## config.mk

```make
export PLATFORM = asap7
export DESIGN_NAME = reg_load_sequencer
export DESIGN_NICKNAME = d
export VERILOG_FILES = /design/src/rtl/reg_load_sequencer.sv
export SDC_FILE = /design/constraint.sdc
export NUM_CORES = 1
export LEC_CHECK = 0
export BUFFER_PORTS_ARGS = -buffer_cell BUFx3_ASAP7_75t_R
export CORE_MARGIN = 1.5
export CORE_UTILIZATION = 47
export CORNER = TC
export CTS_BUF_LIST = BUFx16f_ASAP7_75t_R
export CTS_CLUSTER_DIAMETER = 40
export CTS_CLUSTER_SIZE = 40
export DETAILED_ROUTE_END_ITERATION = 16
export GPL_TIMING_DRIVEN = 1
export PLACE_DENSITY = 0.73
export REMOVE_ABC_BUFFERS = 1
export SYNTH_ARGS = -nofsm -noshare
export SYNTH_HDL_FRONTEND = slang
export SYNTH_SLANG_ARGS = --single-unit
```

## constraint.sdc

```tcl
# times in ps, capacitances in fF
create_clock -name CLK -period 225 [get_ports CLK]
set_input_delay 33.75 -clock CLK [delete_from_list [all_inputs] [get_ports CLK]]
set_output_delay 33.75 -clock CLK [all_outputs]
set_load 0.5 [all_outputs]
```

## src/rtl/reg_load_sequencer.sv

```systemverilog
// Bus-side writer for a load-strobed register: FIFO-buffered bytes presented on DOUT with
// setup/hold windows around a single-cycle active-low LOADn, plus on-demand clear pulses.
module reg_load_sequencer #(
   parameter int unsigned DEPTH     = 4,
   parameter int unsigned SETUP_CYC = 1,
   parameter int unsigned HOLD_CYC  = 1
) (
   input  logic                     CLK,
   input  logic                     RESET,
   input  logic [7:0]               WR_DATA,
   input  logic                     WR_VALID,
   output logic                     WR_READY,
   input  logic                     CLR_REQ,
   output logic [7:0]               DOUT,
   output logic                     LOADn,
   output logic                     CLR,
   output logic                     BUSY,
   output logic [$clog2(DEPTH):0]   LEVEL
);

   localparam int unsigned PW = $clog2(DEPTH);
   localparam int unsigned LW = PW + 1;
   localparam logic [LW-1:0] DepthL = LW'(DEPTH);
   localparam int unsigned SetupLastI = (SETUP_CYC > 0) ? SETUP_CYC - 1 : 0;
   localparam int unsigned HoldLastI  = (HOLD_CYC > 0) ? HOLD_CYC - 1 : 0;
   localparam logic [2:0] SetupLast = SetupLastI[2:0];
   localparam logic [2:0] HoldLast  = HoldLastI[2:0];

   typedef enum logic [2:0] {StIdle, StClear, StSetup, StStrobe, StHold} state_e;

   state_e          state_q, state_d;
   logic [2:0]      cnt_q, cnt_d;
   logic [7:0]      mem_q [DEPTH];
   logic [7:0]      mem_d [DEPTH];
   logic [PW-1:0]   wr_ptr_q, wr_ptr_d;
   logic [PW-1:0]   rd_ptr_q, rd_ptr_d;
   logic [LW-1:0]   level_q, level_d;
   logic            clr_pend_q, clr_pend_d;
   logic [7:0]      dout_q, dout_d;
   logic            loadn_q, loadn_d;
   logic            clr_q, clr_d;
   logic            push, pop, clr_enter;

   // Readiness depends only on registered occupancy, never on WR_VALID.
   assign WR_READY = (level_q != DepthL);
   assign push     = WR_VALID & WR_READY;

   always_comb begin
      state_d   = state_q;
      cnt_d     = cnt_q;
      pop       = 1'b0;
      clr_enter = 1'b0;
      case (state_q)
         StIdle: begin
            if (clr_pend_q) begin
               clr_enter = 1'b1;
               state_d   = StClear;
            end else if (level_q != '0) begin
               pop     = 1'b1;
               cnt_d   = '0;
               state_d = (SETUP_CYC == 0) ? StStrobe : StSetup;
            end
         end
         StClear: state_d = StIdle;
         StSetup: begin
            if (cnt_q == SetupLast) state_d = StStrobe;
            else                    cnt_d   = cnt_q + 3'd1;
         end
         StStrobe: begin
            cnt_d   = '0;
            state_d = (HOLD_CYC == 0) ? StIdle : StHold;
         end
         StHold: begin
            if (cnt_q == HoldLast) state_d = StIdle;
            else                   cnt_d   = cnt_q + 3'd1;
         end
         default: state_d = StIdle;
      endcase
   end

   always_comb begin
      mem_d    = mem_q;
      wr_ptr_d = wr_ptr_q;
      rd_ptr_d = rd_ptr_q;
      level_d  = level_q;
      dout_d   = dout_q;
      if (push) begin
         mem_d[wr_ptr_q] = WR_DATA;
         wr_ptr_d        = wr_ptr_q + 1'b1;
      end
      if (pop) begin
         dout_d   = mem_q[rd_ptr_q];
         rd_ptr_d = rd_ptr_q + 1'b1;
      end
      if (push && !pop)      level_d = level_q + 1'b1;
      else if (pop && !push) level_d = level_q - 1'b1;
      // A request landing on the service edge is kept for a later pulse.
      clr_pend_d = CLR_REQ | (clr_pend_q & ~clr_enter);
      loadn_d    = (state_d != StStrobe);
      clr_d      = (state_d == StClear);
   end

   always_ff @(posedge CLK) begin
      if (RESET) begin
         state_q    <= StIdle;
         cnt_q      <= '0;
         wr_ptr_q   <= '0;
         rd_ptr_q   <= '0;
         level_q    <= '0;
         clr_pend_q <= 1'b0;
         dout_q     <= 8'h00;
         loadn_q    <= 1'b1;
         clr_q      <= 1'b0;
      end else begin
         state_q    <= state_d;
         cnt_q      <= cnt_d;
         wr_ptr_q   <= wr_ptr_d;
         rd_ptr_q   <= rd_ptr_d;
         level_q    <= level_d;
         clr_pend_q <= clr_pend_d;
         dout_q     <= dout_d;
         loadn_q    <= loadn_d;
         clr_q      <= clr_d;
      end
   end

   always_ff @(posedge CLK) begin
      mem_q <= mem_d;
   end

   assign DOUT  = dout_q;
   assign LOADn = loadn_q;
   assign CLR   = clr_q;
   assign LEVEL = level_q;
   assign BUSY  = (level_q != '0) | clr_pend_q | (state_q != StIdle);

endmodule
```

## asap7_excerpts/config.mk

```make
# From asap7/config.mk (excerpt)
# A value set with ?= is a default, which the design's own settings replace.
export DONT_USE_CELLS          = *x1p*_ASAP7* *xp*_ASAP7*
export DONT_USE_CELLS          += SDF* ICG*
export MIN_ROUTING_LAYER       ?= M2
export MIN_CLK_ROUTING_LAYER   ?= M4
export MAX_ROUTING_LAYER       ?= M7
```

## asap7_excerpts/tech.lef

```lef
# From asap7/lef/asap7_tech_1x_201209.lef (excerpt)
LAYER M2
  TYPE ROUTING ;
  DIRECTION HORIZONTAL ;
  WIDTH 0.018 ;
  PITCH 0.045 0.036 ;
END M2
LAYER M3
  TYPE ROUTING ;
  DIRECTION VERTICAL ;
  PITCH 0.036 ;
  WIDTH 0.018 ;
END M3
LAYER M4
  TYPE ROUTING ;
  DIRECTION HORIZONTAL ;
  PITCH 0.048 ;
  WIDTH 0.024 ;
END M4
LAYER M5
  TYPE ROUTING ;
  DIRECTION VERTICAL ;
  PITCH 0.048 ;
  WIDTH 0.024 ;
END M5
LAYER M6
  TYPE ROUTING ;
  DIRECTION HORIZONTAL ;
  PITCH 0.064 ;
  WIDTH 0.032 ;
END M6
LAYER M7
  TYPE ROUTING ;
  DIRECTION VERTICAL ;
  PITCH 0.064 ;
  WIDTH 0.032 ;
  TYPE ROUTING ;
  DIRECTION VERTICAL ;
END M7
# From asap7/lef/asap7sc7p5t_28_R_1x_220121a.lef (excerpt)
SITE asap7sc7p5t
  CLASS CORE ;
  SIZE 0.054 BY 0.270 ;
END asap7sc7p5t
```

## asap7_excerpts/setRC.tcl

```tcl
# From asap7/setRC.tcl (excerpt)
# Resistance in kohm and capacitance in fF, per um of wire. Final timing uses extracted values instead.
set_layer_rc -layer M2 -resistance 4.62311E-02 -capacitance 1.84542E-01
set_layer_rc -layer M3 -resistance 3.63251E-02 -capacitance 1.53955E-01
set_layer_rc -layer M4 -resistance 2.03083E-02 -capacitance 1.89434E-01
set_layer_rc -layer M5 -resistance 1.93005E-02 -capacitance 1.71593E-01
set_layer_rc -layer M6 -resistance 1.18619E-02 -capacitance 1.76146E-01
set_layer_rc -layer M7 -resistance 1.25311E-02 -capacitance 1.47030E-01
set_wire_rc -signal -resistance 3.23151E-02 -capacitance 1.73323E-01
set_wire_rc -clock -resistance 5.13971E-02 -capacitance 1.44549E-01
```

## asap7_excerpts/cells.lib

```liberty
/* An excerpt, not the whole library; the values are those that the flow read. Cells: for some kinds
   of gate, the type with the most total area after synthesis (run 1). Some cells of the worst setup
   path after layout (run 1) are included. Delay tables are given for some arcs of that path, cut to
   the rows and columns near its slews and loads. Where several tables fit an arc's edges, the
   slowest sets its delay; tables that set no delay on this path are left out. Further tables are
   examples, with their first few index points only. All files have the units and conditions of the
   first. Everything else is left out. */
/* asap7/lib/NLDM/asap7sc7p5t_AO_RVT_TT_nldm_211120.lib.gz */
library (asap7sc7p5t_AO_RVT_TT_nldm_211120) {
  delay_model : table_lookup;
  capacitive_load_unit (1,ff);
  leakage_power_unit : "1pW";
  time_unit : "1ps";
  voltage_unit : "1V";
  nom_temperature : 25;
  nom_voltage : 0.7;
  operating_conditions (PVT_0P7V_25C) {
    process : 1;
    temperature : 25;
    voltage : 0.7;
  }
  cell (AO21x1_ASAP7_75t_R) {
    area : 0.08748;
    leakage_power () {
      value : 121.333;
    }
    pin (Y) {
      direction : output;
      function : "(A1 * A2) + (B)";
    }
    pin (A1) {
      direction : input;
      capacitance : 0.556025;
    }
    pin (A2) {
      direction : input;
      capacitance : 0.57002;
    }
    pin (B) {
      direction : input;
      capacitance : 0.570737;
    }
  }
}
/* asap7/lib/NLDM/asap7sc7p5t_INVBUF_RVT_TT_nldm_220122.lib.gz */
library (asap7sc7p5t_INVBUF_RVT_TT_nldm_211120) {
  lu_table_template (delay_template_7x7_x1) {
    variable_1 : input_net_transition;
    variable_2 : total_output_net_capacitance;
  }
  cell (BUFx3_ASAP7_75t_R) {
    area : 0.08748;
    pin (Y) {
      direction : output;
      function : "A";
      timing () {
        related_pin : "A";
        timing_sense : positive_unate;
        timing_type : combinational;
        cell_rise (delay_template_7x7_x1) {
          index_1 ("20, 40");
          index_2 ("1.44, 2.88");
          values ( \
            "20.3993, 22.7706", \
            "25.6271, 28.069" \
          );
        }
      }
    }
    pin (A) {
      direction : input;
      capacitance : 0.62959;
    }
  }
  cell (BUFx6f_ASAP7_75t_R) {
    area : 0.1458;
    pin (Y) {
      direction : output;
      function : "A";
      timing () {
        related_pin : "A";
        timing_sense : positive_unate;
        timing_type : combinational;
        cell_fall (delay_template_7x7_x1) {
          index_1 ("5, 10, 20");
          index_2 ("2.88, 5.76, 11.52");
          values ( \
            "15.8558, 18.1043, 21.8641", \
            "17.6858, 19.9362, 23.7036", \
            "21.2604, 23.4789, 27.2467" \
          );
        }
      }
    }
    pin (A) {
      direction : input;
      capacitance : 1.20287;
    }
  }
}
/* asap7/lib/NLDM/asap7sc7p5t_OA_RVT_TT_nldm_211120.lib.gz */
library (asap7sc7p5t_OA_RVT_TT_nldm_211120) {
  lu_table_template (delay_template_7x7_x1) {
    variable_1 : input_net_transition;
    variable_2 : total_output_net_capacitance;
  }
  power_lut_template (power_template_7x7_x1) {
    variable_1 : input_transition_time;
    variable_2 : total_output_net_capacitance;
  }
  cell (OA211x2_ASAP7_75t_R) {
    area : 0.11664;
    leakage_power () {
      value : 158.446;
    }
    pin (Y) {
      direction : output;
      function : "(A1 * B * C) + (A2 * B * C)";
      timing () {
        related_pin : "B";
        timing_sense : positive_unate;
        timing_type : combinational;
        when : "(A1 * A2 * C)";
        cell_fall (delay_template_7x7_x1) {
          index_1 ("10, 20");
          index_2 ("1.44, 2.88");
          values ( \
            "36.8354, 40.8781", \
            "40.1358, 44.159" \
          );
        }
      }
      internal_power () {
        related_pin : "C";
        when : "(!A1 * A2 * B)";
        rise_power (power_template_7x7_x1) {
          index_1 ("5, 10");
          index_2 ("1.44, 2.88, 5.76");
          values ( \
            "0.182451, 0.188444, 0.196101", \
            "0.18054, 0.186668, 0.194851" \
          );
        }
      }
    }
    pin (A1) {
      direction : input;
      capacitance : 0.488092;
    }
    pin (A2) {
      direction : input;
      capacitance : 0.516908;
    }
    pin (B) {
      direction : input;
      capacitance : 0.393812;
    }
    pin (C) {
      direction : input;
      capacitance : 0.404454;
    }
  }
}
/* asap7/lib/NLDM/asap7sc7p5t_SEQ_RVT_TT_nldm_220123.lib */
library (asap7sc7p5t_SEQ_RVT_TT_nldm_220123) {
  lu_table_template (delay_template_7x7) {
    variable_1 : input_net_transition;
    variable_2 : total_output_net_capacitance;
  }
  power_lut_template (passive_power_template_7x1) {
    variable_1 : input_transition_time;
  }
  cell (DFFHQNx1_ASAP7_75t_R) {
    area : 0.2916;
    leakage_power () {
      value : 229.737;
    }
    pin (QN) {
      direction : output;
      function : "IQN";
      timing () {
        related_pin : "CLK";
        timing_sense : non_unate;
        timing_type : rising_edge;
        cell_rise (delay_template_7x7) {
          index_1 ("5, 10, 20, 40");
          index_2 ("0.72, 1.44, 2.88");
          values ( \
            "46.8856, 51.7585, 59.6949", \
            "48.6113, 53.4897, 61.4278", \
            "51.8696, 56.7494, 64.6866", \
            "57.2704, 62.1524, 70.0953" \
          );
        }
      }
    }
    pin (CLK) {
      direction : input;
      capacitance : 0.474736;
      internal_power () {
        when : "(!D * !QN)";
        fall_power (passive_power_template_7x1) {
          index_1 ("5, 10, 20");
          values ( \
            "0.573837, 0.570405, 0.564506" \
          );
        }
      }
    }
    pin (D) {
      direction : input;
      capacitance : 0.558822;
    }
    ff (IQN,IQNN) {
      clocked_on : "CLK";
      next_state : "!D";
    }
  }
}
/* asap7/lib/NLDM/asap7sc7p5t_SIMPLE_RVT_TT_nldm_211120.lib.gz */
library (asap7sc7p5t_SIMPLE_RVT_TT_nldm_211120) {
  lu_table_template (delay_template_7x7_x1) {
    variable_1 : input_net_transition;
    variable_2 : total_output_net_capacitance;
  }
  cell (AND4x1_ASAP7_75t_R) {
    area : 0.10206;
    pin (Y) {
      direction : output;
      function : "(A * B * C * D)";
      timing () {
        related_pin : "A";
        timing_sense : positive_unate;
        timing_type : combinational;
        cell_rise (delay_template_7x7_x1) {
          index_1 ("10, 20, 40");
          index_2 ("0.72, 1.44, 2.88");
          values ( \
            "27.5484, 31.7214, 38.6715", \
            "30.1695, 34.3027, 41.2806", \
            "35.3455, 39.5415, 46.5247" \
          );
        }
      }
    }
    pin (A) {
      direction : input;
      capacitance : 0.59462;
    }
    pin (B) {
      direction : input;
      capacitance : 0.552521;
    }
    pin (C) {
      direction : input;
      capacitance : 0.549304;
    }
    pin (D) {
      direction : input;
      capacitance : 0.567779;
    }
  }
  cell (NAND2x1_ASAP7_75t_R) {
    area : 0.08748;
    leakage_power () {
      value : 91.2355;
    }
    pin (Y) {
      direction : output;
      function : "(!A) + (!B)";
      timing () {
        related_pin : "B";
        timing_sense : negative_unate;
        timing_type : combinational;
        cell_fall (delay_template_7x7_x1) {
          index_1 ("20, 40, 80");
          index_2 ("1.44, 2.88");
          values ( \
            "13.1088, 17.7457", \
            "16.8992, 23.1671", \
            "21.3879, 30.0204" \
          );
        }
      }
    }
    pin (A) {
      direction : input;
      capacitance : 0.990183;
    }
    pin (B) {
      direction : input;
      capacitance : 0.990331;
    }
  }
  cell (NOR2x1_ASAP7_75t_R) {
    area : 0.08748;
    leakage_power () {
      value : 82.0628;
    }
    pin (Y) {
      direction : output;
      function : "(!A * !B)";
    }
    pin (A) {
      direction : input;
      capacitance : 1.00136;
    }
    pin (B) {
      direction : input;
      capacitance : 1.01718;
    }
  }
  cell (OR3x1_ASAP7_75t_R) {
    area : 0.08748;
    pin (Y) {
      direction : output;
      function : "(A) + (B) + (C)";
      timing () {
        related_pin : "A";
        timing_sense : positive_unate;
        timing_type : combinational;
        cell_fall (delay_template_7x7_x1) {
          index_1 ("10, 20, 40");
          index_2 ("0.72, 1.44");
          values ( \
            "26.7856, 30.3813", \
            "29.6559, 33.2429", \
            "35.1281, 38.7962" \
          );
        }
      }
    }
    pin (A) {
      direction : input;
      capacitance : 0.591509;
    }
    pin (B) {
      direction : input;
      capacitance : 0.553062;
    }
    pin (C) {
      direction : input;
      capacitance : 0.553348;
    }
  }
}
```

== Word-level counts from Yosys, hierarchy flattened ==
Index checks and enable logic that the tools add are counted.

* Register bits: 56
* Input bits: 12
* Output and inout port bits: 15
* Logic and storage cells: 73

* $add $sub $neg: 5
* $lt $le $gt $ge: 3
* Equality and inequality tests: 9
* Muxes and demuxes: 22
* Bitwise gates (word level): 8
* Reduce and logical (&&, ||, !) cells: 13

{| class="wikitable"
|+ Operators by type and width
! cell !! count
|-
| bitwise mux 32 bit || 1
|-
| two-way mux 3 bit || 9
|-
| two-way mux 8 bit || 3
|-
| binary-select mux 8 bit (select 2 bit) || 1
|-
| demux 8 bit (select 2 bit) || 1
|-
| one-hot mux 3 bit (4 select lines) || 1
|-
| one-hot mux 3 bit (3 select lines) || 1
|-
| nonzero test 3 bit || 3
|-
| adder 3 x 1 -> 3 bit, second input constant || 2
|-
| equality test 3 x 2 -> 1 bit, second input constant || 2
|-
| greater-or-equal comparator 3 bit, second input constant || 2
|-
| zero test 3 bit || 2
|-
| inequality test 2 bit, second input constant || 3
|-
| NOT 2 -> 3 bit || 2
|-
| two-way mux 1 bit || 5
|-
| adder 2 x 1 -> 2 bit, second input constant || 2
|-
| AND reduction 4 bit || 1
|-
| equality test 3 x 1 -> 1 bit, second input constant || 1
|-
| equality test 3 bit, second input constant || 1
|-
| logical AND 1 bit || 3
|-
| < comparator 3 x 1 -> 1 bit, second input constant || 1
|-
| inequality test 3 x 2 -> 1 bit, second input constant || 1
|-
| inequality test 3 bit, second input constant || 1
|-
| bitwise OR 1 bit || 3
|-
| other kinds (6) || 8
|}

== Depth between registers and ports, before layout ==
Gate-level depths: netlist (run 1).

* Depth after elaboration: 7
* Gate-level depth with buffers: 7
* Depth with buffers taken out: 5

== Worst setup path after synthesis (run 1) ==
No wires, ideal clock.

* Path type: register to register
* Start point: register cnt_q[0]
* End point: register cnt_q[1]
* Library setup time: 20.9 ps
* Data arrival time: 238.1 ps
* Data required time: 204.1 ps
* Setup slack: -34.1 ps
* Stages on the path, launching flop included: 6
* Path buffers: 0
* Clock period less this slack: 259.1 ps
* Cells stage by stage: DFFHQNx1 > AND3x2 > OR4x2 > OA211x2 > OR4x1 > AOI21x1

* Longest elaborated chain between the ends: 3
* Elaborated cells between the ends (all ways): 6
* Classes of those cells: add/sub: 1; eq/ne: 1; mux: 2; reduce/logical: 2

{| class="wikitable"
|+ Ends and longest elaborated chain
! what !! RTL line !! source
|-
| start: declaration || 32 || <nowiki>logic [2:0] cnt_q, cnt_d;</nowiki>
|-
| start signal: assignment || 116 || <nowiki>cnt_q <= cnt_d;</nowiki>
|-
| adder 3 x 1 -> 3 bit or zero test 3 bit (tied branches) || - ||
|-
| two-way mux 3 bit or inequality test 2 bit (tied branches) || - ||
|-
| one-hot mux 3 bit (3 select lines) or AND reduction 4 bit (tied branches) || - ||
|}

Parallel ways exist; a longest one is shown, timed or not. The select of a mux whose other input is x is not followed.
A chain may end at the register's enable or synchronous reset.

== Worst setup path in the final report (run 1) ==
* Start point: register state_q[1]
* End point: register dout_q[0] (netlist: DOUT[0])

* Longest elaborated chain between the ends: 2

{| class="wikitable"
|+ Ends and longest elaborated chain
! what !! RTL line !! source
|-
| start: declaration || 31 || <nowiki>state_e state_q, state_d;</nowiki>
|-
| start signal: assignment || 105 || <nowiki>state_q <= StIdle;</nowiki>
|-
| start signal: assignment || 115 || <nowiki>state_q <= state_d;</nowiki>
|-
| zero test 3 bit || 53 || <nowiki>case (state_q)</nowiki>
|-
| two-way mux 1 bit || 53 ||
|-
| end signal: assignment || 121 || <nowiki>dout_q <= dout_d;</nowiki>
|-
| end: declaration || 39 || <nowiki>logic [7:0] dout_q, dout_d;</nowiki>
|}

No other way between the ends.

== Use of the excerpt's cells after synthesis (run 1) ==
{| class="wikitable"
|+ Cells by type
! library cell !! count !! area of all instances (um^2)
|-
| DFFHQNx1 || 56 || 16.330
|-
| OA211x2 || 28 || 3.266
|-
| AO21x1 || 36 || 3.149
|-
| NOR2x1 || 28 || 2.449
|-
| NAND2x1 || 24 || 2.100
|-
| OR3x1 || 12 || 1.050
|-
| AND4x1 || 9 || 0.919
|-
| BUFx3 || 7 || 0.612
|-
| other types (14) || 88 || 6.648
|-
| total || 288 || 36.523
|}

== Worst setup path after layout (run 1), arc by arc ==
Extracted parasitics: loads include the wires, and delays are computed at the effective capacitance, not at the whole load.

* Path type: register to register
* Launch clock arrival: 40.7 ps

{| class="wikitable"
|+ Arc by arc
! library cell !! arc !! edge in and out !! input wire delay (ps) !! input transition (ps) !! load capacitance (fF) !! cell delay (ps) !! arrival at the output (ps)
|-
| DFFHQNx1 || CLK->QN || rise->rise || 0.0 || 12.4 || 1.37 || 53.8 || 94.5
|-
| BUFx3 || A->Y || rise->rise || 0.1 || 23.9 || 2.01 || 22.3 || 116.9
|-
| AND4x1 || A->Y || rise->rise || 0.1 || 10.7 || 1.92 || 34.1 || 151.2
|-
| NAND2x1 || B->Y || rise->fall || 0.2 || 25.7 || 1.47 || 14.3 || 165.6
|-
| BUFx3 || A->Y || fall->fall || 0.0 || 16.5 || 4.08 || 24.2 || 189.9
|-
| BUFx6f || A->Y || fall->fall || 0.7 || 14.7 || 4.27 || 20.2 || 210.8
|-
| OR3x1 || A->Y || fall->fall || 0.6 || 10.2 || 0.87 || 27.6 || 239.0
|-
| OA211x2 || B->Y || fall->fall || 0.1 || 12.9 || 0.64 || 35.5 || 274.7
|}

* Data arrival time: 274.7 ps
* Data required time: 260.1 ps
* Setup slack: -14.7 ps

==> run summary, run 1 <==
Status: finished with violations
Failing checks: negative setup slack
Drt via density: 6.30
LEAKAGE: 48.1 nW
CTS tree: built
Final Skew: 3.78 ps
Post-DR wirelength/cell: 1.71 um
Ys flop type: DFFHQNx1
Row count: 32
R2R cell count: 7
Initial drt markers: 50
Levels on crit path: 7
Worst path cell trace: BUFx3, AND4x1, NAND2x1, BUFx3, BUFx6f, OR3x1, OA211x2
Synth async-reset ratio: 0%
Die width: 11.8 um
Most common cell in the netlist: DFFHQNx1
Worst Hold Class: in -> reg
Power Dens Cells: 28500 nW/um2
DR vias: 2654
Layout Cells excl Fill: 421
Critical setup path kind: reg -> reg
Setup Viol. Count Final: 35
CTS root buf: BUFx16f
Util after Layout: 64.5%
Mapped Cells: 288
Nets: 368
Yosys cell types: 22
Yosys warns: 1
Hold WS: 8.04 ps
Vias in the first global route: 2427
Core area: 76.0 um2
Most Frequent Cell on Critical Path: BUFx3
Hold Buf Count CTS: 0
DRC Markers: 0
Slowest stage delay, CP: 54 ps
Commonest cells in the netlist: DFFHQNx1 (56), INVx1 (41), AO21x1 (36)
Clock buffer depth: 2
CP startpoint kind: flop
# diodes: 0
Avg Cell Area, Syn: 0.127 um2
GRT overflow: 0
Die Span Y: 11.8 um
DIE AREA: 140 um2
Crit path DAT: 275 ps
Crit Path Max Fanout: 5
Dpl hpwl: 455 um
Initial Util: 48.0%
Yosys top cell area share: 44.7%
First-pass GRT wire length: 1070 um
CP max stage cell: DFFHQNx1
Worst path bufs/invs: 3
Max-slew headroom: 68.7%
CP endpoint kind: flop
Area delta synth->final: 34.3%
Peak Freq: 4.17 GHz
Slew @ Worst Pin: 100 ps
Cells after DPL: 398
Remaining antenna violation count after routing: 0
Cell area after synthesis: 36.5 um2
Tot GR Track Use: 5.96%
Most area-hungry cell type in the Yosys netlist: DFFHQNx1
Share of cells above drive strength 1: 45.7%
Pre-CTS setup slack: -21.9 ps
Worst setup margin: -14.7 ps
Post-synthesis sequential area ratio: 44.7%
RSZ-0062 raised after global routing: true
Worst skew pair latency: 43 ps
Number of H-tree levels: 2
I/O Pins: 27
TritonCTS buffer count: 5
Clk sinks: 56
Gpl congestion: 0.531
Port Buffers: 26
Synth Register Bits: 56
CTS clk-pin slew, worst paths: 12 ps
Max cap viols: 0
Final hold vios: 0
Drt first pass iters: 3
Worst vdd ir: 6.71 mV
Max Slew Vio Count: 0
Fin crit share: 107%
WHS Path Cells: 2
CP top delay family: simple AND/OR/NAND/NOR gates
Largest net degree at the start of global routing: 35
Top post-synthesis cells by area: DFFHQNx1 (45%), OA211x2 (8.9%), AO21x1 (8.6%)
Critical Path RT: 260 ps
Aggregate routed wire length: 719 um
Period minus WS final: 240 ps
registers in the layout (all words and copies together) (netlist names), 2 cells and up:
| register | cells |
|---|---|
| LEVEL | 3 |
| DOUT | 8 |
| state_q | 3 |
| rd_ptr_q | 2 |
| cnt_q | 3 |
| mem_q | 32 |
| wr_ptr_q | 2 |
cells by family after synthesis:
logic type / after synthesis / synth area share (%)
AND/OR/NAND/NOR: 94 / 23.6
AO/OA/AOI/OAI: 76 / 21.2
buffers and inverters: 57 / 8.38
flip-flops: 56 / 44.7
XOR/XNOR: 5 / 2.20
routing by layer:
metal	vias up	global-route usage [%]	wire, um
M1	1093	-	-
M2	1436	12.4	267
M3	104	12.9	379
M4	21	2.00	52
M5	0	1.64	19
M6	0	0	0
M7	-	0	0
cell type report:
class                   instances  area (um2)
repair buffers                 75        7.58
well taps                      64        1.87
multi-input cells             177        19.4
clock inverters                 2       0.131
fillers                       360        27.0
clock buffers                   6        1.92
flip-flops and latches         56        16.3
inverters                      41        1.81
per-stage QoR:
| stage | TNS (ps) | total power, mW | instance area [um2] |
|---|---|---|---|
| after floorplan | -1600 | 0.855 | 35.3 |
| after global placement | -195 | 1.02 | 43.0 |
| after global routing | -466 | 1.44 | 49.0 |
| after detailed placement | -260 | 1.03 | 43.0 |
| final | -188 | 1.40 | 49.0 |
| after CTS | -132 | 1.34 | 46.0 |
repair_timing:
action	CTS	global route
resized for setup	7	34
hold endpoints to repair	0	0
pin swaps	8	12
setup buffers	6	4
cloned	0	5
setup endpoints to repair	41	49
cells in the final DEF, fill, tap and decap left out, drive strengths merged, types with 3 or more instances in the layout:
cell and count:
OA211 28, OA21 7, AND2 6, BUF 81, OR3 12, OR4 3
DFFHQN 56, AND4 9, NAND2 24, AOI21 4, AO21 36, XNOR2 5
AND3 8, INV 43, NAND3 3, NOR2 28
worst register-to-register path, stage delays in order (launching register included):
cell and delay [ps]:
DFFHQNx1 54, BUFx3 22, AND4x1 34, NAND2x1 14, BUFx3 24, BUFx6f 21
OR3x1 28, OA211x2 36
power by group:
group	switching, mW	leakage (nW)	internal (mW)
clock	0.112	3.20	0.187
sequential	0.0654	12.7	0.460
combinational	0.235	32.2	0.338
total	0.412	48.1	0.985
path summary, 6_finish.rpt:
| kind | slack (ps) | from | to |
|---|---|---|---|
| max | -15 | state_q[1] | DOUT[0] |
| min | 8 | RESET | cnt_q[1] |
| max reg2reg | -15 | state_q[1] | DOUT[0] |
| min reg2reg | 66 | mem_q[5] | mem_q[5] |
Note: power is estimated with default switching activity, not from simulation.
==> inputs of run 2 (changes only) <==
Settings changed: ABC_AREA from default to 1, CTS_CLUSTER_SIZE 40 to 8, SLEW_MARGIN from default to 20.
==> run 2 against run 1 <==
Net effect: the run still ends with negative setup slack unresolved; clock power fell by 9.0%; utilization fell by 4.9 points; sequential cell count unchanged; clock skew is 1.3 ps lower; via count up 3.4%; sequential power down 4.8%; global-route usage shrank 0.45 points; final cell count is 9.5% higher; clock-buffer cell count shrank 1; worst setup slack better by 4.8 ps; synthesized cell count up 16%; critical endpoint is now mem_q[31]; largest cell class unchanged; highest routed layer unchanged.
==> run summary, run 2 <==
Drt first pass iters: 2 (-1)
Aggregate routed wire length: 728 um (+1.3%)
Remaining antenna violation count after routing: 0 (unchanged)
CTS tree: built
Crit path from: LEVEL[0]
Yosys cell types: 26 (+18%)
TritonCTS buffer count: 5 (unchanged)
Die Span Y: 12.4 um (+5.3%)
Most area-hungry cell type in the Yosys netlist: DFFHQNx1
Final hold vios: 0 (unchanged)
Max-slew headroom: 69.2% (+0.49 points)
First-pass GRT wire length: 1120 um (+4.0%)
Drt via density: 5.95 (-5.6%)
Mapped Cells: 334 (+16%)
Critical setup path kind: reg -> reg
Largest net degree at the start of global routing: 35 (unchanged)
Post-DR wirelength/cell: 1.58 um (-7.5%)
Share of cells above drive strength 1: 31.3% (-14 points)
Final Skew: 2.53 ps (-1.25 ps)
R2R Path Start: LEVEL[0]
XOR/XNOR share of the synthesized area: 0.382% (-1.8 points)
DRC Markers: 0 (unchanged)
Gpl congestion: 0.513 (-3.4%)
Failing checks: negative setup slack
Slew @ Worst Pin: 98.6 ps (-1.55 ps)
# diodes: 0 (unchanged)
Max Slew Vio Count: 0 (unchanged)
Number of H-tree levels: 2 (unchanged)
Most frequent cells in the layout: DFFHQNx1 (56), NAND2x1 (55), BUFx3 (52), INVx1 (41), AO21x1 (39)
Crit path DAT: 264 ps (-11 ps)
CP top delay family: simple AND/OR/NAND/NOR gates
Worst vdd ir: 8.82 mV (+31%)
Top post-synthesis cells by area: DFFHQNx1 (39%), NAND2x1 (12%), NOR2x1 (9.6%)
Peak Freq: 4.26 GHz (+2.1%)
Most common cell after layout, fill and taps aside: DFFHQNx1
Initial Util: 48.6% (+0.61 points)
Status: finished with violations
Yosys warns: 1 (unchanged)
Power Dens Cells: 26700 nW/um2 (-6.3%)
GRT overflow: 0 (unchanged)
Period minus WS final: 235 ps (-4.84 ps)
CTS root buf: BUFx16f
Synth async-reset ratio: 0% (unchanged)
Row count: 34 (+6.3%)
Avg Cell Area, Syn: 0.126 um2 (-0.97%)
Crit Path Max Fanout: 16 (+11)
Fin crit share: 104% (-2.1 points)
Largest register FFs: 32 (unchanged)
Worst skew pair latency: 41 ps (about the same)
LEAKAGE: 46.3 nW (-3.8%)
Nets: 404 (+9.8%)
Initial drt markers: 32 (-36%)
Worst path bufs/invs: 2 (-1)
Tot GR Track Use: 5.51% (-0.45 points)
Worst Hold Class: in -> reg
Post-synthesis compound-gate area fraction: 21.6% (+0.39 points)
Area delta synth->final: 22.5%
Ys flop type: DFFHQNx1
CP endpoint kind: flop
Most common cell in the netlist: NAND2x1
Post-synthesis simple-gate area fraction: 29.4% (+5.9 points)
Core area: 86.3 um2 (+13%)
Slowest stage delay, CP: 52 ps (-2 ps)
Yosys top cell area share: 38.9% (-5.8 points)
Critical Path RT: 254 ps (-6 ps)
Cell area after synthesis: 41.9 um2 (+15%)
Clock buffer depth: 2 (unchanged)
Vias in the first global route: 2550 (+5.1%)
Setup Viol. Count Final: 35 (unchanged)
Fillers: 447 (+24%)
CTS clk-pin slew, worst paths: 13 ps (about the same)
Commonest cells in the netlist: NAND2x1 (57), DFFHQNx1 (56), NOR2x1 (46)
Worst path cell trace: BUFx3, NAND2x2, OAI21x1, OR3x1, BUFx6f, NAND2x1, OA21x2
Post-synthesis sequential area ratio: 38.9% (-5.8 points)
Die width: 12.4 um (+5.3%)
Max cap viols: 0 (unchanged)
Cells after DPL: 438 (+10%)
Worst setup margin: -9.82 ps (+4.84 ps)
CP max stage cell: DFFHQNx1
Most flop-heavy register: mem_q
Min-Delay Startpoint: WR_DATA[1]
Port Buffers: 26 (unchanged)
Post-synthesis adder-cell area fraction: 0% (unchanged)
DR vias: 2744 (+3.4%)
Multi-input gate area: 22.7 um2 (+17%)
Synth Register Bits: 56 (unchanged)
Pre-CTS setup slack: -3.62 ps (+18.3 ps)
Clk sinks: 56 (unchanged)
I/O Pins: 27 (unchanged)
Largest family of logic cells by synthesized area: simple AND/OR/NAND/NOR gates
CP startpoint kind: flop
RSZ-0062 raised after global routing: true
Register area: 16.3 um2 (about the same)
DIE AREA: 155 um2 (+11%)
Dpl hpwl: 480 um (+5.5%)
Hold Buf Count CTS: 0 (unchanged)
Total chip power: 1.37 mW (-1.8%)
Layout Cells excl Fill: 461 (+9.5%)
-- run 2: changes by cell type in the layout (fill, tap and decap cells not counted), moves of 10 or more --
cell	before	now
BUFx3	62	52
OA211x2	28	0
OA21x2	7	17
NOR2x1	8	35
NAND2x1	23	55
AOI21x1	4	18
-- run 2: final timing paths --
path / slack, ps / cells past startpoint / endpoint
min: 15 / 2 / mem_q[1]
min reg2reg: 66 / 2 / mem_q[26]
max reg2reg: -10 / 7 / mem_q[31]
max: -10 / 7 / mem_q[31]
-- run 2: repair_timing --
item | in CTS | in global routing
endpoints found under the setup margin | 2 | 50
gates resized for setup | 5 | 24
cloned | 0 | 3
endpoints found under the hold margin | 0 | 0
pin swaps | 6 | 14
setup buffers | 6 | 8
-- run 2: kinds of logic after synthesis --
group | count (synthesis)
and+or+nand+nor | 129
AOI/OAI and AO/OA | 89
buffers and inverters | 59
DFF | 56
xor gates and xnor gates | 1
-- run 2: worst reg2reg max path: cells and delay by family, from the launching register on --
family / cells / stage delay [ps]
simple gates: 3 / 73
compound gates: 2 / 47
flops: 1 / 52
buf+inv: 2 / 51
-- run 2: power breakdown --
group / internal [mW] / total (mW) / switching (mW)
clock network: 0.159 / 0.272 / 0.113
logic: 0.303 / 0.600 / 0.297
registers: 0.439 / 0.500 / 0.0609
-- run 2: layer usage --
layer | track usage, % | vias to the layer above | routed length, um
M4 | 1.86 | 17 | 58
M3 | 11.2 | 89 | 360
M2 | 12.4 | 1472 | 296
M5 | 1.24 | 0 | 12
M1 | - | 1166 | -
M7 | 0 | - | 0
M6 | 0 | 0 | 0
-- run 2: through the flow --
step | util, % | area (um2) | hold WS, ps | setup TNS (ps)
3_5_place_dp | 54.1 | 46.6 | 60.9 | -10.7
4_1_cts | 57.1 | 49.3 | 15.0 | -114
3_3_place_gp | 54.1 | 46.6 | 61.0 | 0
2_1_floorplan | - | 39.8 | 28.5 | -1550
5_1_grt | 59.6 | 51.4 | 14.2 | -570
6_report | 59.6 | 51.4 | 15.4 | -198
-- run 2: layout make-up --
class | instances | area share (%)
Sequential cell | 56 | 31.8
Clock buffer | 5 | 3.12
Clock inverter | 3 | 0.823
Timing Repair Buffer | 64 | 12.2
Inverter | 44 | 3.97
Multi-Input combinational cell | 221 | 44.2
Tap cell | 68 | 3.86
==> inputs of run 3 (changes only) <==
Settings changed: CORE_ASPECT_RATIO from default to 0.6, PLACE_DENSITY 0.73 to 0.7, REMOVE_ABC_BUFFERS 1 to default.
Clock period 225 ps to 270 ps, I/O delays scaled along.
==> run 3 against run 2 <==
Net effect: the flow now finishes without violations; worst setup slack improved by 25 ps; final cell count fell by 9.8%; non-clock buffer count shrank 27; routed wire length shrank 9.9%; register-to-register slack better by 36 ps; total power decreased by 24%; global-route usage shrank 0.18 points; clock skew rose by 0.24 ps; cell area shrank 9.3%; critical path depth down 3; clock power down 18%; largest cell class unchanged.
==> run summary, run 3 (synthesized netlist as in run 2, its figures left out) <==
Share of cells above drive strength 1: 22.0% (-9.3 points)
Remaining antenna violation count after routing: 0 (unchanged)
Crit path DAT: 214 ps (-50 ps)
Initial drt markers: 45 (+41%)
Row count: 26 (-24%)
Status: completed
Power Dens Cells: 22300 nW/um2 (-16%)
Crit Path Max Fanout: 6 (-10)
Syn Nets: 346
Nets: 375 (-7.2%)
Pre-CTS setup slack: 27.0 ps (+30.6 ps)
Max-slew headroom: 70.7% (+1.5 points)
Hold Buf Count CTS: 0 (unchanged)
Tot GR Track Use: 5.33% (-0.18 points)
Worst path bufs/invs: 1 (-1)
DR vias: 2627 (-4.3%)
Core area: 85.3 um2 (-1.1%)
DRC Markers: 0 (unchanged)
Largest net degree at the start of global routing: 27 (-23%)
First-pass GRT wire length: 1100 um (-1.5%)
Levels on crit path: 4 (-3)
WHS Path Cells: 2 (unchanged)
Setup TNS Final: 0 ps (+198 ps)
Final Cell Area: 46.6 um2 (-9.3%)
Dpl hpwl: 492 um (+2.4%)
Initial Util: 49.2% (+0.55 points)
Slowest stage delay, CP: 66 ps (+14 ps)
Worst setup margin: 15.0 ps (+24.8 ps)
Gpl congestion: 0.539 (+5.0%)
Number of H-tree levels: 2 (unchanged)
Worst vdd ir: 5.55 mV (-37%)
Die Span Y: 10.3 um (-17%)
Port Buffers: 26 (unchanged)
Vias in the first global route: 2424 (-4.9%)
CP top delay family: simple AND/OR/NAND/NOR gates
Worst skew pair latency: 41 ps (about the same)
CP startpoint kind: flop
CTS root buf: BUFx16f
Total chip power: 1.04 mW (-24%)
Most frequent cells in the layout: NAND2x1 (57), DFFHQNx1 (56), NOR2x1 (46), INVx1 (42), AO21x1 (39)
Post-DR wirelength/cell: 1.58 um (-0.14%)
Most common cell after layout, fill and taps aside: NAND2x1
Drt via density: 6.31 (+6.1%)
Final hold vios: 0 (unchanged)
M4 WL: 59 um (+1.7%)
# diodes: 0 (unchanged)
DIE AREA: 157 um2 (+1.2%)
Slew @ Worst Pin: 93.8 ps (-4.79 ps)
LEAKAGE: 40.0 nW (-14%)
Critical Path RT: 230 ps (-25 ps)
Clk sinks: 56 (unchanged)
Fin crit share: 94.4%
WL M2: 315 um (+6.4%)
Area delta synth->final: 11.0%
Die width: 15.2 um (+22%)
Clock buffer depth: 2 (unchanged)
Worst Hold Class: in -> reg
CTS tree: built
GRT overflow: 0 (unchanged)
Period minus WS final: 255 ps
Final Skew: 2.77 ps (+0.242 ps)
Most flop-heavy register: mem_q
Max cap viols: 0 (unchanged)
Max Slew Vio Count: 0 (unchanged)
Cell Area, Placed: 44.8 um2 (-4.0%)
Critical setup path kind: reg -> out
RSZ-0062 raised after global routing: false
Largest register FFs: 32 (unchanged)
Drt first pass iters: 2 (unchanged)
Peak Freq: 3.92 GHz
Setup Viol. Count Final: 0 (-100%)
CP endpoint kind: primary output
Routed wl M3: 266 um (-26%)
CP max stage cell: DFFHQNx1
R2R cell count: 7 (unchanged)
TritonCTS buffer count: 5 (unchanged)
I/O Pins: 27 (unchanged)
Aggregate routed wire length: 656 um (-9.9%)
PostCTS Resize Cnt: 0 (-5)
Worst path cell trace: NAND2x2, NOR3x2, NAND2x1, BUFx3
Post-CTS Setup Inserts: 0 (-6)
CTS clk-pin slew, worst paths: 13 ps (about the same)
==> run 3: cell types whose count changed in the layout (fill, tap and decap cells not counted), moves of 2 or more <==
cell     previous run  this run
NOR2x2             13         2
NAND2x1            55        57
AND2x6              2         0
BUFx6f             11         3
NOR2x1             35        46
BUFx3              52        34
NAND2x2             5         3
==> run 3: final cells by class <==
type | count | area (um2)
clock buffer | 5 | 1.60
clock inverter | 3 | 0.190
fill | 446 | 38.7
inverter | 44 | 1.97
multi-input combinational | 219 | 21.5
sequential | 56 | 16.3
tap | 52 | 1.52
timing repair buffer | 37 | 3.41
==> run 3: worst register-to-register path, delay by kind of cell (launching register included) <==
family | cells | stage delay, ps
compound gates | 2 | 43
buf+inv | 3 | 73
flops | 1 | 73
simple gates | 2 | 40
==> run 3: path summary, 6_finish.rpt <==
kind	start	endpoint	slack, ps
max	state_q[1]	BUSY	15
min	WR_DATA[5]	mem_q[21]	23
max reg2reg	LEVEL[2]	DOUT[3]	26
min reg2reg	mem_q[26]	mem_q[26]	66
==> run 3: report_power, final <==
part           switching (mW)  internal (mW)  total (mW)
registers              0.0517          0.366       0.417
clock network          0.0901          0.132       0.222
logic                   0.217          0.183       0.400
total                   0.359          0.680        1.04
==> run 3: through the flow <==
stage          util (%)  hold WS, ps  std cells
2_1_floorplan         -         48.7        334
3_3_place_gp       52.5         65.7        408
3_5_place_dp       52.5         65.4        408
4_1_cts            54.6         22.3        416
5_1_grt            54.6         21.9        416
6_report           54.6         23.4        416
==> run 3: layer usage <==
| metal | share of wire, % | vias to the layer above | GRT usage (%) |
|---|---|---|---|
| M7 | 0 | - | 0 |
| M6 | 0 | 0 | 0 |
| M5 | 2.3 | 0 | 1.25 |
| M4 | 9.0 | 16 | 2.45 |
| M3 | 41 | 113 | 8.88 |
| M2 | 48 | 1392 | 13.6 |
| M1 | - | 1106 | - |
